[config.mk]
export PLATFORM = asap7
export DESIGN_NAME = cc_select_encoder
export DESIGN_NICKNAME = d
export VERILOG_FILES = /design/src/rtl/cc_encoder_pkg.sv /design/src/rtl/cc_priority_encoder.sv /design/src/rtl/cc_select_encoder.sv
export SDC_FILE = /design/constraint.sdc
export NUM_CORES = 1
export LEC_CHECK = 0
export BUFFER_PORTS_ARGS = -buffer_cell BUFx3_ASAP7_75t_R
export CAP_MARGIN = 15
export CORE_ASPECT_RATIO = 0.8
export CORE_MARGIN = 1
export CORE_UTILIZATION = 25
export CORNER = TC
export DETAILED_ROUTE_END_ITERATION = 10
export GPL_TIMING_DRIVEN = 0
export HOLD_SLACK_MARGIN = 15.0
export PLACE_DENSITY = 0.48
export SLEW_MARGIN = 20
export SYNTH_ARGS = -nofsm -noshare
export SYNTH_HDL_FRONTEND = slang
export SYNTH_HIERARCHICAL = 1
export SYNTH_MINIMUM_KEEP_SIZE = 0
export SYNTH_SLANG_ARGS = --single-unit
[constraint.sdc]
# times in ps, capacitances in fF
create_clock -name CLOCK_50 -period 519 [get_ports CLOCK_50]
set_input_delay 25.95 -clock CLOCK_50 [delete_from_list [all_inputs] [get_ports CLOCK_50]]
set_output_delay 25.95 -clock CLOCK_50 [all_outputs]
set_load 1 [all_outputs]
[src/rtl/cc_encoder_pkg.sv]
// Shared types and constants for the register-select encoder.
`default_nettype none

package cc_encoder_pkg;

  localparam int DATAWIDTH_ENCODER_SELECTION = 4;
  localparam int DATAWIDTH_ENCODER_IN        = 16;
  localparam int REGISTER_COUNT              = 14;

  typedef enum logic [1:0] {
    IDLE  = 2'd0,
    ISSUE = 2'd1,
    DONE  = 2'd2
  } state_t;

  localparam logic [3:0] REG_G0    = 4'd0;
  localparam logic [3:0] REG_G1    = 4'd1;
  localparam logic [3:0] REG_G2    = 4'd2;
  localparam logic [3:0] REG_G3    = 4'd3;
  localparam logic [3:0] REG_G4    = 4'd4;
  localparam logic [3:0] REG_G5    = 4'd5;
  localparam logic [3:0] REG_G6    = 4'd6;
  localparam logic [3:0] REG_G7    = 4'd7;
  localparam logic [3:0] REG_PC    = 4'd8;
  localparam logic [3:0] REG_TEMP0 = 4'd9;
  localparam logic [3:0] REG_TEMP1 = 4'd10;
  localparam logic [3:0] REG_TEMP2 = 4'd11;
  localparam logic [3:0] REG_TEMP3 = 4'd12;
  localparam logic [3:0] REG_IR    = 4'd13;

  localparam logic [15:0] MAPPED_MASK = 16'h3FFF;

endpackage

`default_nettype wire

[src/rtl/cc_priority_encoder.sv]
// Combinational lowest-set-bit finder; any is high when at least one bit is set.
`default_nettype none

module cc_priority_encoder #(
  parameter int WIDTH = 14,
  parameter int IDX_W = 4
) (
  input  logic [WIDTH-1:0] req,
  output logic [IDX_W-1:0] index,
  output logic             any
);

  // Scan downwards so the lowest set bit is the last one written.
  always_comb begin
    index = '0;
    any   = 1'b0;
    for (int i = WIDTH - 1; i >= 0; i--) begin
      if (req[i]) begin
        index = IDX_W'(i);
        any   = 1'b1;
      end
    end
  end

endmodule

`default_nettype wire

[src/rtl/cc_select_encoder.sv]
// Serialises an active-low multi-register select vector into a stream of
// register indices, lowest first, one per valid/ready handshake.
`default_nettype none

module cc_select_encoder
  import cc_encoder_pkg::*;
#(
  parameter int DATAWIDTH_ENCODER_SELECTION = cc_encoder_pkg::DATAWIDTH_ENCODER_SELECTION,
  parameter int DATAWIDTH_ENCODER_IN        = cc_encoder_pkg::DATAWIDTH_ENCODER_IN,
  parameter int REGISTER_COUNT              = cc_encoder_pkg::REGISTER_COUNT
) (
  input  logic                                   CLOCK_50,
  input  logic                                   RESET_InLow,
  input  logic [DATAWIDTH_ENCODER_IN-1:0]        CC_ENCODER_Select_InBUS,
  input  logic                                   CC_ENCODER_Load_In,
  input  logic                                   CC_ENCODER_Ready_In,
  output logic [DATAWIDTH_ENCODER_SELECTION-1:0] CC_ENCODER_Index_OutBUS,
  output logic                                   CC_ENCODER_Valid_Out,
  output logic                                   CC_ENCODER_Busy_Out,
  output logic                                   CC_ENCODER_Done_Out,
  output logic                                   CC_ENCODER_Error_Out,
  output logic [4:0]                             CC_ENCODER_Count_OutBUS
);

  localparam int RC = REGISTER_COUNT;
  localparam int IW = DATAWIDTH_ENCODER_SELECTION;

  state_t        state_q, state_d;
  logic [RC-1:0] pending_q, pending_d;
  logic [IW-1:0] index_q, index_d;
  logic          valid_q, valid_d;
  logic          busy_q, busy_d;
  logic          done_q, done_d;
  logic          error_q, error_d;
  logic [4:0]    count_q, count_d;

  logic [RC-1:0] captured;
  logic [RC-1:0] next_pending;
  logic [4:0]    captured_count;
  logic [IW-1:0] enc_index;
  logic          enc_any;
  logic          capture;
  logic          handshake;

  assign captured  = ~CC_ENCODER_Select_InBUS[RC-1:0];
  assign capture   = (state_q == IDLE) && CC_ENCODER_Load_In;
  assign handshake = (state_q == ISSUE) && valid_q && CC_ENCODER_Ready_In;

  always_comb begin
    captured_count = '0;
    for (int i = 0; i < RC; i++) begin
      captured_count = captured_count + 5'(captured[i]);
    end
  end

  // The single encoder looks at whatever the pending vector becomes this edge.
  always_comb begin
    next_pending = pending_q;
    if (capture) begin
      next_pending = captured;
    end else if (handshake) begin
      next_pending = pending_q & ~(RC'(1) << index_q);
    end
  end

  cc_priority_encoder #(
    .WIDTH (RC),
    .IDX_W (IW)
  ) u_prio (
    .req   (next_pending),
    .index (enc_index),
    .any   (enc_any)
  );

  always_comb begin
    state_d   = state_q;
    pending_d = next_pending;
    index_d   = index_q;
    valid_d   = valid_q;
    done_d    = 1'b0;
    error_d   = error_q;
    count_d   = count_q;
    case (state_q)
      IDLE: begin
        if (capture) begin
          error_d = |(~CC_ENCODER_Select_InBUS[DATAWIDTH_ENCODER_IN-1:RC]);
          count_d = captured_count;
          if (enc_any) begin
            state_d = ISSUE;
            valid_d = 1'b1;
            index_d = enc_index;
          end else begin
            state_d = DONE;
            done_d  = 1'b1;
          end
        end
      end
      ISSUE: begin
        if (handshake) begin
          count_d = count_q - 5'd1;
          if (enc_any) begin
            index_d = enc_index;
          end else begin
            valid_d = 1'b0;
            state_d = DONE;
            done_d  = 1'b1;
          end
        end
      end
      DONE: begin
        state_d = IDLE;
      end
      default: begin
        state_d = IDLE;
        valid_d = 1'b0;
      end
    endcase
    busy_d = (state_d != IDLE);
  end

  always_ff @(posedge CLOCK_50 or negedge RESET_InLow) begin
    if (!RESET_InLow) begin
      state_q   <= IDLE;
      pending_q <= '0;
      index_q   <= '0;
      valid_q   <= 1'b0;
      busy_q    <= 1'b0;
      done_q    <= 1'b0;
      error_q   <= 1'b0;
      count_q   <= '0;
    end else begin
      state_q   <= state_d;
      pending_q <= pending_d;
      index_q   <= index_d;
      valid_q   <= valid_d;
      busy_q    <= busy_d;
      done_q    <= done_d;
      error_q   <= error_d;
      count_q   <= count_d;
    end
  end

  assign CC_ENCODER_Index_OutBUS = index_q;
  assign CC_ENCODER_Valid_Out    = valid_q;
  assign CC_ENCODER_Busy_Out     = busy_q;
  assign CC_ENCODER_Done_Out     = done_q;
  assign CC_ENCODER_Error_Out    = error_q;
  assign CC_ENCODER_Count_OutBUS = count_q;

endmodule

`default_nettype wire
# Yosys cells after proc, flatten, opt, wreduce, memory -nomap -nowiden
# Cells that the tools add are included.
[word_totals]
regBits = 29
romBits = 0
input_bits = 20
memories = 0
latchBits = 0
ram_bits = 0
word_cells = 95
out_inout_bits = 13
[op_classes]
shifts = 1
div_mod_pow = 0
n_reduce_logical = 10
n_bitwise = 5
addsub = 14
order_cmp = 0
n_mul = 0
muxes = 51
eq_ne = 6
[op_table]
columns = ["cell", "n"]
rows = [
  ["4-bit two-way mux", 17],
  ["5-bit by 1-bit adder with 5-bit output", 9],
  ["14-bit two-way mux", 2],
  ["14-bit NOT", 2],
  ["1-bit two-way mux", 21],
  ["14-bit AND", 1],
  ["1-bit by 4-bit << shifter with 14-bit output, first input constant", 1],
  ["5-bit two-way mux", 2],
  ["5-bit case mux with 2 select lines", 1],
  ["2-bit two-way mux", 4],
  ["2-bit != test, second input constant", 4],
  ["4-bit case mux with 2 select lines", 1],
  ["4-bit by 1-bit adder with 5-bit output", 1],
  ["5-bit AND reduction", 1],
  ["5-bit by 1-bit subtractor with 5-bit output, second input constant", 1],
  ["3-bit by 1-bit adder with 4-bit output", 1],
  ["2-bit case mux with 2 select lines", 1],
  ["2-bit nonzero test", 2],
  ["2-bit by 1-bit adder with 3-bit output", 1],
  ["1-bit logical AND", 3],
  ["1-bit case mux with 3 select lines", 1],
  ["3-bit AND reduction", 1],
  ["1-bit by 1-bit adder with 2-bit output", 1],
  ["2-bit by 1-bit equality test with 1-bit output, second input constant", 1],
  ["other kinds (7)", 7],
]

# Depth between registers and ports, before layout
# Gate-level depths: netlist of run 1.
[logic_depth]
depth_word = 23
ltp_mapped = 13
ltp_nobuf = 11

# By module
# Netlist of run 1, hierarchy kept.
[modules_own_cells]
columns = ["mod", "seq_area_each_um2", "area_per_inst_um2", "instances", "cells_each"]
rows = [
  ["cc_select_encoder", 10.614, 25.632, 1, 179],
  ["cc_priority_encoder", 0.000, 2.624, 1, 32],
]

# Worst setup path after synthesis of run 1
# No wires, ideal clock.
[synth_path]
path_type = "in2reg"
start = "input CC_ENCODER_Select_InBUS[0]"
end = "register count_q[2], in the netlist CC_ENCODER_Count_OutBUS[2]"
path_buffers = 0
path_slack_ps = 29.4
arrival_ps = 469.8
t_required_ps = 499.1
setup_time_ps = 19.9
cell_stages = 10
cell_sequence = "FAx1 -> FAx1 -> FAx1 -> INVx1 -> FAx1 -> NAND2x1 -> FAx1 -> XNOR2x2 -> XNOR2x2 -> OA211x2"
[synth_via]
elab_chain_len = 16
[synth_rtl]
columns = ["item", "line_no", "text"]
rows = [
  ["start: declaration", "cc_select_encoder.sv:14", "input logic [DATAWIDTH_ENCODER_IN-1:0] CC_ENCODER_Select_InBUS,"],
  ["14-bit NOT", "cc_select_encoder.sv:45", "assign captured = ~CC_ENCODER_Select_InBUS[RC-1:0];"],
  ["1-bit by 1-bit adder with 2-bit output", "cc_select_encoder.sv:52", "captured_count = captured_count + 5'(captured[i]);"],
  ["2-bit by 1-bit adder with 3-bit output", "cc_select_encoder.sv:52", ""],
  ["3-bit by 1-bit adder with 4-bit output", "cc_select_encoder.sv:52", ""],
  ["4-bit by 1-bit adder with 5-bit output", "cc_select_encoder.sv:52", ""],
  ["5-bit by 1-bit adder with 5-bit output (9 in series)", "cc_select_encoder.sv:52", ""],
  ["5-bit two-way mux", "cc_select_encoder.sv:85", "if (capture) begin"],
  ["5-bit case mux with 2 select lines", "cc_select_encoder.sv:83", "case (state_q)"],
  ["end signal: assignment", "cc_select_encoder.sv:139", "count_q <= count_d;"],
  ["end: declaration", "cc_select_encoder.sv:35", "logic [4:0] count_q, count_d;"],
]
# No other way between the ends. The select of a mux whose other input is x is not followed.
# A chain may end at the register's enable or synchronous reset.

# Worst setup path after layout of run 1
[layout_path]
start = "input CC_ENCODER_Select_InBUS[1]"
end = "register count_q[1], in the netlist CC_ENCODER_Count_OutBUS[1]"
# The elaborated chain is that of the path after synthesis.

==> key figures, run 1 <==
Outcome
  – Status: complete, no violations

Setup path
  – CP max FO: 2
  – Critical Path Start Type: primary input
  – Crit path kind: in2reg
  – Crit path DAT: 537 ps
  – Crit path required time: 559 ps
  – Worst setup EP type: flop

Floorplan
  – FP Rows: 34
  – Initial core utilization: 26.0%
  – Die Area: 160 um2
  – Die H: 11.5 um
  – CORE AREA: 109 um2
  – I/O Pins: 33
  – Die X: 13.9 um

Finish
  – Layout area overhead: 32.4%
  – N_diodes: 0
  – Non-Filler Instances: 380
  – Final instance area: 37.4 um2
  – Final core utilization: 34.5%
  – Filler instances: 551
  – Final-stage net count: 342
  – Share of cells above drive strength 1: 41.0%

Route
  – M2 wire length: 340 um
  – Via/cell ratio: 6.20
  – M4 routed WL: 51 um
  – 1st-pass router iterations: 4
  – WL M3: 326 um
  – Number of remaining DRC errors: 0
  – Final ANT Viol Nets: 0
  – Vias post-DR: 2355
  – Routed WL per cell: 1.93 um
  – Initial DRC count: 68
  – DRT Wirelength: 735 um

Timing
  – Final setup fails: 0
  – Fin. Hold Viols: 0
  – Highest clock rate: 2010 MHz
  – Setup ws final: 22.6 ps
  – Setup TNS Final: 0 ps
  – Worst-margin pin slew: 129 ps
  – Slew margin rel.: 59.6%
  – Post-route clock period utilization: 95.6%
  – Count of pins over their slew limit: 0
  – Fin crit period: 496 ps
  – Clock Skew: 4.94 ps

Power and ir drop
  – Net Sw Frac: 39.7%
  – Leak pwr: 26.6 nW
  – Switch Pwr: 0.000166 W
  – Clock power share: 7.7%
  – Peak supply drop: 1.98 mV
  – Power Density: 11200 mW/mm2
  – Combinational share of power: 65.6%
  – P_int: 0.000253 W
  – Sequential power share: 26.8%

Clock network
  – CTS tree: built
  – CTS max path bufs: 2
  – Cts repair resizes: 0
  – Num Clock Sinks: 28
  – Clk Latency, worst-skew pair: 58 ps
  – Num CTS Buffers: 3
  – CTS root buffer: BUFx4
  – Clock Pin Slew Worst Setup and Hold Paths: 29 ps
  – Htree depth: 1

Global route
  – Grt total ovfl: 0
  – Tot GR Track Use: 5.70%
  – Vias in the first global route: 2193
  – Largest net degree at the start of global routing: 29
  – Global-route wire length before repair: 1.15 mm

Synth
  – Synth Instances: 211
  – Top cell type's share of synthesized area: 37.6%
  – Post-synth top area cell: DFFASRHQNx1
  – Async SR Flop Fraction: 100%
  – Simple-gate share of the synthesized area: 19.3%
  – Ys Warns: 33
  – Syn_area_per_cell: 0.134 um2
  – Yosys cell types: 33
  – Synthesized flop and latch total: 28
  – Largest family of logic cells by synthesized area: compound AO/OA/AOI/OAI gates
  – Dominant cells by area after synthesis: DFFASRHQNx1 38%, OA211x2 6.6%, FAx1 6.5%
  – Compound-Gate Fraction of Synth Area: 23.9%
  – Mapped cell area: 28.3 um2
  – Main synth FF type: DFFASRHQNx1
  – Register area share after synthesis: 37.6%
  – Adder-Cell Fraction of Synth Area: 6.50%
  – Xor/xnor share of the synthesized area: 1.70%

Flow run
  – MaxCap Viol Count: 0

Place
  – Port bufs: 32
  – Final Wtd Congestion: 0.557
  – Placed cells: 338
  – Detail Placement HPWL: 558 um
  – Placed instance area: 34.2 um2
  – Setup Slack @ Placement: -72.1 ps

Min path
  – Min-Delay Path Class: in2async
sequential cells by signal, summed over array words and instances, names as in the netlist:
| name | cells |
|---|---|
| pending_q | 14 |
| CC_ENCODER_Busy_Out | 1 |
| CC_ENCODER_Index_OutBUS | 4 |
| state_q | 1 |
| CC_ENCODER_Count_OutBUS | 5 |
| CC_ENCODER_Done_Out | 1 |
| CC_ENCODER_Valid_Out | 1 |
| CC_ENCODER_Error_Out | 1 |
cells in the final DEF (no fill, tap or decap), types with 6 or more instances in the layout:
cell and count:
OA211x2 16, OR4x1 10, INVx1 39, BUFx2 39, TIEHIx1 28, BUFx3 38, OA21x2 7, FAx1 9
OR2x2 8, OAI22x1 6, AND3x1 10, AO21x1 16, DFFASRHQNx1 28
power by group through the flow:
stage / Combinational, W / Clock (W) / Sequential, W
3_3_place_gp: 0.000255 / 0 / 0.000114
2_1_floorplan: 0.000208 / 0 / 0.000112
4_1_cts: 0.000269 / 0.0000334 / 0.000112
6_report: 0.000275 / 0.0000322 / 0.000112
5_1_grt: 0.000288 / 0.0000349 / 0.000114
3_5_place_dp: 0.000256 / 0 / 0.000114
area by class of cell:
type / instances / area, um2 / share of cell area (%)
tap: 68 / 1.98 / 5.30
timing repair buffer: 70 / 5.61 / 15.0
inverter: 45 / 2.08 / 5.57
clock buffer: 3 / 0.306 / 0.818
buffer: 10 / 0.991 / 2.65
clock inverter: 1 / 0.0729 / 0.195
sequential: 28 / 10.6 / 28.4
tie: 28 / 1.22 / 3.27
multi-input combinational: 127 / 14.5 / 38.8
layer usage:
metal	vias up	part of all wire (%)	GRT usage [%]
M7	-	0	0
M6	0	0	0
M5	0	2.3	1.16
M4	23	6.9	1.76
M3	123	44	10.2
M2	1323	46	14.8
M1	886	-	-
through the flow:
step           hold WS [ps]  total power, W
3_5_place_dp           41.3        0.000370
6_report               17.0        0.000419
4_1_cts                15.7        0.000414
2_1_floorplan          4.79        0.000320
5_1_grt                15.6        0.000437
3_3_place_gp           40.8        0.000369
cell families (layout without fill, tap and decap cells):
| group | Yosys count | in the layout |
|---|---|---|
| compound gates | 58 | 58 |
| simple gates | 57 | 57 |
| buf+inv | 55 | 129 |
| flops | 28 | 28 |
| fa+ha+maj | 9 | 9 |
| xor+xnor | 3 | 3 |
| other cells | 1 | 28 |
path summary, 6_finish.rpt:
check	startpoint	endpoint	slack, ps	depth (start not counted)
worst min register to register	CC_ENCODER_Error_Out	CC_ENCODER_Error_Out	72	2
min in group CLOCK_50	CC_ENCODER_Select_InBUS[2]	pending_q[2]	17	4
worst min-delay path	RESET_InLow	pending_q[8]	17	3
worst max-delay path	CC_ENCODER_Select_InBUS[1]	CC_ENCODER_Count_OutBUS[1]	23	12
max in group asynchronous	RESET_InLow	CC_ENCODER_Done_Out	474	3
worst max register to register	CC_ENCODER_Index_OutBUS[3]	state_q[0]	39	12
synthesized netlist by cell type, types with 5 or more instances:
cell type / instances
AND3x1: 10
AO21x1: 16
DFFASRHQNx1: 28
FAx1: 9
INVx1: 39
INVx2: 5
NAND2x1: 5
NOR2x1: 5
OA211x2: 16
OA21x2: 7
OAI22x1: 6
OR2x2: 8
OR3x1: 5
OR4x1: 10
worst max-delay path: stages:
cell	delay (ps)
BUFx2	16
BUFx3	19
FAx1	85
FAx1	85
FAx1	68
INVx1	24
FAx1	67
NAND2x1	28
FAx1	50
AO21x1	23
AO22x1	21
OA21x2	23
what timing repair did:
item	CTS	global route
endpoints found under the hold margin	45	0
pin swaps	1	5
hold buffers	35	0
setup buffers	1	2
setup endpoints to repair	2	2
Power figures use the tool's default switching activity.
==> inputs of run 2 (changes only) <==
Settings changed: GPL_TIMING_DRIVEN 0 to not set.
==> key figures, run 2 (same netlist as run 1, synthesis figures left out) <==
Power and ir drop
  – Power Density: 11200 mW/mm2 (+0.17%)
  – Peak supply drop: 2.31 mV (+17%)
  – Power Total: 0.000421 W (+0.48%)
  – Leak pwr: 26.8 nW (+0.69%)

Clock network
  – CTS tree: built
  – Cts repair resizes: 0 (unchanged)
  – Num Clock Sinks: 28 (unchanged)
  – Post-CTS Setup Bufs: 0 (-1)
  – Clock Pin Slew Worst Setup and Hold Paths: 30 ps (about the same)
  – Htree depth: 1 (unchanged)
  – Num CTS Buffers: 3 (unchanged)
  – CTS max path bufs: 2 (unchanged)
  – Clk Latency, worst-skew pair: 56 ps (-2 ps)
  – CTS root buffer: BUFx4
  – Cts hold-fix bufs: 36 (+2.9%)

Timing
  – Fin crit period: 494 ps (-2.11 ps)
  – Setup TNS Final: 0 ps (unchanged)
  – Slew margin rel.: 59.0% (-0.66 points)
  – Setup ws final: 24.7 ps (+2.11 ps)
  – Fin. Hold Viols: 0 (unchanged)
  – Post-route clock period utilization: 95.2% (-0.41 points)
  – Count of pins over their slew limit: 0 (unchanged)
  – Highest clock rate: 2020 MHz (+0.43%)
  – Final setup fails: 0 (unchanged)
  – Worst-margin pin slew: 131 ps (+2.11 ps)
  – Clock Skew: 3.08 ps (-1.86 ps)
  – RSZ-0062 raised after global routing: no

Finish
  – Final instance area: 37.5 um2 (+0.31%)
  – Max reg flops: 14 (unchanged)
  – Final-stage net count: 343 (+0.29%)
  – N_diodes: 0 (unchanged)
  – Register name with the most flops: pending_q
  – Most frequent cells in the layout: 44 x BUFx3, 39 x INVx1, 36 x BUFx2, 28 x DFFASRHQNx1, 28 x TIEHIx1
  – Most common cell after layout, fill and taps aside: BUFx3
  – Share of cells above drive strength 1: 41.2% (+0.19 points)
  – Layout area overhead: 32.8%

Place
  – Setup Slack @ Placement: -5.33 ps (+66.8 ps)
  – Detail Placement HPWL: 563 um (+0.99%)
  – Port bufs: 32 (unchanged)
  – Final Wtd Congestion: 0.538 (-3.5%)
  – Placed instance area: 34.4 um2 (+0.60%)

Route
  – 1st-pass router iterations: 3 (-1)
  – Vias post-DR: 2366 (+0.47%)
  – Initial DRC count: 40 (-41%)
  – Final ANT Viol Nets: 0 (unchanged)
  – DRT Wirelength: 734 um (-0.14%)
  – Routed WL per cell: 1.93 um (-0.40%)
  – Via/cell ratio: 6.21 (+0.20%)
  – Number of remaining DRC errors: 0 (unchanged)

Setup path
  – Critical Path Start Type: flop
  – Crit path required time: 575 ps (+16 ps)
  – Crit path kind: reg2reg
  – Worst setup EP type: flop
  – CP max FO: 10 (+8)
  – Crit path DAT: 550 ps (+14 ps)

Global route
  – Vias in the first global route: 2249 (+2.6%)
  – Grt total ovfl: 0 (unchanged)
  – Tot GR Track Use: 5.82% (+0.12 points)
  – Global-route wire length before repair: 1.17 mm (+1.6%)
  – Largest net degree at the start of global routing: 29 (unchanged)

Min path
  – Min-Delay Path Class: in2async

Floorplan
  – Die Area: 160 um2 (unchanged)
  – CORE AREA: 109 um2 (unchanged)
  – FP Rows: 34 (unchanged)
  – Die H: 11.5 um (unchanged)
  – Die X: 13.9 um (unchanged)
  – I/O Pins: 33 (unchanged)
  – Initial core utilization: 26.0% (unchanged)

Outcome
  – Status: complete, no violations

Flow run
  – MaxCap Viol Count: 0 (unchanged)
-- run 2: cell count changes in the layout (fill, tap and decap cells not counted) --
| cell | previous run | this run |
|---|---|---|
| BUFx3 | 38 | 44 |
| BUFx2 | 39 | 36 |
| BUFx6f | 3 | 1 |
| BUFx8 | 0 | 1 |
| INVx3 | 1 | 0 |
-- run 2: per-stage QoR --
| stage | instances | util [%] | hold slack, ps |
|---|---|---|---|
| 5_1_grt | 381 | 34.6 | 16.6 |
| 3_5_place_dp | 341 | 31.7 | 41.1 |
| 3_3_place_gp | 341 | 31.7 | 41.4 |
| 4_1_cts | 381 | 34.6 | 16.5 |
| 2_1_floorplan | 238 | - | 4.79 |
| 6_report | 381 | 34.6 | 16.1 |
-- run 2: worst max-delay path, stage by stage (launching register included) --
cell and delay [ps]:
DFFASRHQNx1 93, OR5x1 69, OR4x1 47, OA211x2 44, OR2x2 27, OR3x1 33, OR2x2 28, OR4x1 66
OA21x2 38, OA21x2 23, AO21x1 21
-- run 2: report_power, final --
part           switching (W)  internal [W]
Combinational       0.000123      0.000143
Clock              0.0000201     0.0000170
Sequential         0.0000209     0.0000970
Total               0.000164      0.000257
-- run 2: layer usage --
layer / routed length, um / track usage (%) / up-vias
M7: 0 / 0 / -
M1: - / - / 888
M3: 315 / 9.83 / 140
M6: 0 / 0 / 0
M2: 345 / 15.7 / 1321
M5: 16 / 1.21 / 0
M4: 57 / 1.91 / 17
-- run 2: final timing paths --
| path | end | slack (ps) | cells after the start | from |
|---|---|---|---|---|
| worst max register to register | CC_ENCODER_Valid_Out | 25 | 10 | state_q[0] |
| worst max-delay path | CC_ENCODER_Valid_Out | 25 | 10 | state_q[0] |
| max in group asynchronous | CC_ENCODER_Valid_Out | 473 | 3 | RESET_InLow |
| worst min register to register | CC_ENCODER_Error_Out | 74 | 2 | CC_ENCODER_Error_Out |
| min in group CLOCK_50 | pending_q[10] | 18 | 4 | CC_ENCODER_Select_InBUS[10] |
| worst min-delay path | pending_q[8] | 16 | 3 | RESET_InLow |
-- run 2: final cells by class --
type | count | area (um2)
clock buffers | 4 | 0.481
repair buffers | 81 | 6.62
multi-input cells | 127 | 14.5
tie cells | 28 | 1.22
inverters | 45 | 2.08
flip-flops and latches | 28 | 10.6
well taps | 68 | 1.98
fillers | 553 | 71.0
==> inputs of run 3 (changes only) <==
Settings changed: MAX_ROUTING_LAYER set to M5.
==> key figures, run 3 (same netlist as run 1, synthesis figures left out) <==
Place
  – Final Wtd Congestion: 0.585 (+8.9%)
  – Placed instance area: 34.4 um2 (unchanged)
  – Detail Placement HPWL: 556 um (-1.3%)
  – Port bufs: 32 (unchanged)

Timing
  – Clock Skew: 3.74 ps (+0.652 ps)
  – RSZ-0062 raised after global routing: no
  – Fin crit period: 490 ps (-4.13 ps)
  – Count of pins over their slew limit: 0 (unchanged)
  – Final setup fails: 0 (unchanged)
  – Slew margin rel.: 58.6% (-0.35 points)
  – Fin. Hold Viols: 0 (unchanged)
  – Post-route clock period utilization: 94.4% (-0.80 points)
  – Highest clock rate: 2040 MHz (+0.84%)
  – Worst-margin pin slew: 132 ps (+1.11 ps)

Floorplan
  – Initial core utilization: 26.0% (unchanged)
  – FP Rows: 34 (unchanged)
  – Die H: 11.5 um (unchanged)
  – CORE AREA: 109 um2 (unchanged)
  – Die Area: 160 um2 (unchanged)
  – Die X: 13.9 um (unchanged)
  – I/O Pins: 33 (unchanged)

Clock network
  – Num Clock Sinks: 28 (unchanged)
  – CTS tree: built
  – Cts repair resizes: 0 (unchanged)
  – Clock Pin Slew Worst Setup and Hold Paths: 30 ps (about the same)
  – CTS root buffer: BUFx4
  – Num CTS Buffers: 3 (unchanged)
  – Post-CTS Setup Bufs: 0 (unchanged)
  – Htree depth: 1 (unchanged)
  – CTS max path bufs: 2 (unchanged)
  – Clk Latency, worst-skew pair: 56 ps (about the same)

Finish
  – Most common cell after layout, fill and taps aside: BUFx3
  – Share of cells above drive strength 1: 41.0% (-0.19 points)
  – Final-stage net count: 342 (-0.29%)
  – Register name with the most flops: pending_q
  – Most frequent cells in the layout: 44 x BUFx3, 39 x INVx1, 35 x BUFx2, 28 x DFFASRHQNx1, 28 x TIEHIx1
  – N_diodes: 0 (unchanged)
  – Final instance area: 37.5 um2 (-0.19%)
  – Filler instances: 548 (-0.90%)
  – Max reg flops: 14 (unchanged)
  – Layout area overhead: 32.6%
  – Final core utilization: 34.5% (-0.067 points)

Global route
  – Largest net degree at the start of global routing: 29 (unchanged)
  – Vias in the first global route: 2271 (+0.98%)
  – Tot GR Track Use: 7.56% (+1.7 points)
  – Grt total ovfl: 0 (unchanged)
  – Global-route wire length before repair: 1.18 mm (+0.94%)

Setup path
  – Worst r2r src: state_q[0]
  – Reg2Reg Depth: 10 (unchanged)
  – Crit path DAT: 545 ps (-5 ps)
  – Crit path required time: 574 ps (about the same)
  – Crit path to: CC_ENCODER_Valid_Out
  – Crit-path slowest cell: DFFASRHQNx1
  – CP max stage delay: 93 ps (about the same)
  – Worst R2R End: CC_ENCODER_Valid_Out
  – CP max FO: 10 (unchanged)
  – Reg2Reg Setup Slack: 29 ps (+4 ps)
  – Critical Path, Cell by Cell: OR5x1 > OR4x1 > OA211x2 > OR2x2 > OR3x1 > OR2x2 > OR4x1 > OA21x2 > OA21x2 > AO21x1
  – Crit. Startpoint: state_q[0]
  – CP bufs+invs: 0 (unchanged)
  – Crit path kind: reg2reg
  – Critical Path Start Type: flop
  – Cell count along the critical path: 10 (unchanged)
  – Crit path max-delay family: simple AND/OR/NAND/NOR gates
  – Worst setup EP type: flop

Route
  – 1st-pass router iterations: 3 (unchanged)
  – Via/cell ratio: 6.37 (+2.6%)
  – Number of remaining DRC errors: 0 (unchanged)
  – Vias post-DR: 2422 (+2.4%)
  – DRT Wirelength: 732 um (-0.27%)
  – Final ANT Viol Nets: 0 (unchanged)
  – Initial DRC count: 54 (+35%)
  – Routed WL per cell: 1.93 um (about the same)

Flow run
  – MaxCap Viol Count: 0 (unchanged)

Power and ir drop
  – Power Density: 11200 mW/mm2 (about the same)
  – Peak supply drop: 2.27 mV (-1.5%)
  – Power Total: 0.000420 W (-0.18%)
  – Leak pwr: 26.7 nW (-0.43%)

Min path
  – Hold path startpoint: CC_ENCODER_Select_InBUS[5]
  – Min-Delay Path Class: in2reg
  – Hold Path Cell Cnt: 4

Outcome
  – Status: complete, no violations
## run 3: changes by cell type in the layout (fill, tap and decap cells not counted), sizes merged
cell,delta
BUF,-1
## run 3: worst min path at each step
stage,to
after floorplan,CC_ENCODER_Busy_Out
after global placement,pending_q[5]
after detailed placement,pending_q[7]
after CTS,pending_q[2]
after global routing,pending_q[2]
final,pending_q[5]
## run 3: worst min-delay path: cells and delay by family
family                 cells  cell delay [ps]
AOI/OAI and AO/OA          1               26
buffers and inverters      3               38
## run 3: layout make-up
class	count	area (um2)	area share, %
Tie cell	28	1.22	3.27
Timing Repair Buffer	80	6.55	17.5
Multi-Input combinational cell	127	14.5	38.8
Inverter	45	2.08	5.57
Sequential cell	28	10.6	28.3
Clock buffer	4	0.481	1.28
Tap cell	68	1.98	5.29
## run 3: report_power, final
group | switching (W) | internal, W
logic | 0.000123 | 0.000142
registers | 0.0000210 | 0.0000970
clock network | 0.0000199 | 0.0000170
total | 0.000164 | 0.000256
## run 3: routing by layer
metal	wire (um)	GRT usage, %
M2	334	15.4
M3	318	9.85
M4	64	2.20
M5	14	1.14
M6	0	-
M7	0	-
## run 3: repair_timing
item,4_1_cts,5_1_grt
hold endpoints to repair,45,0
setup endpoints to repair,0,0
hold buffers,35,0
## run 3: metrics by stage
step	TNS (ps)	std cells	setup WS (ps)	hold WS, ps
final	0	380	28.8	17.2
after global routing	0	380	13.1	15.5
after CTS	0	380	25.9	15.1
after detailed placement	0	341	0.780	41.1
after global placement	-12.4	341	-11.0	41.3
after floorplan	0	238	29.4	4.79
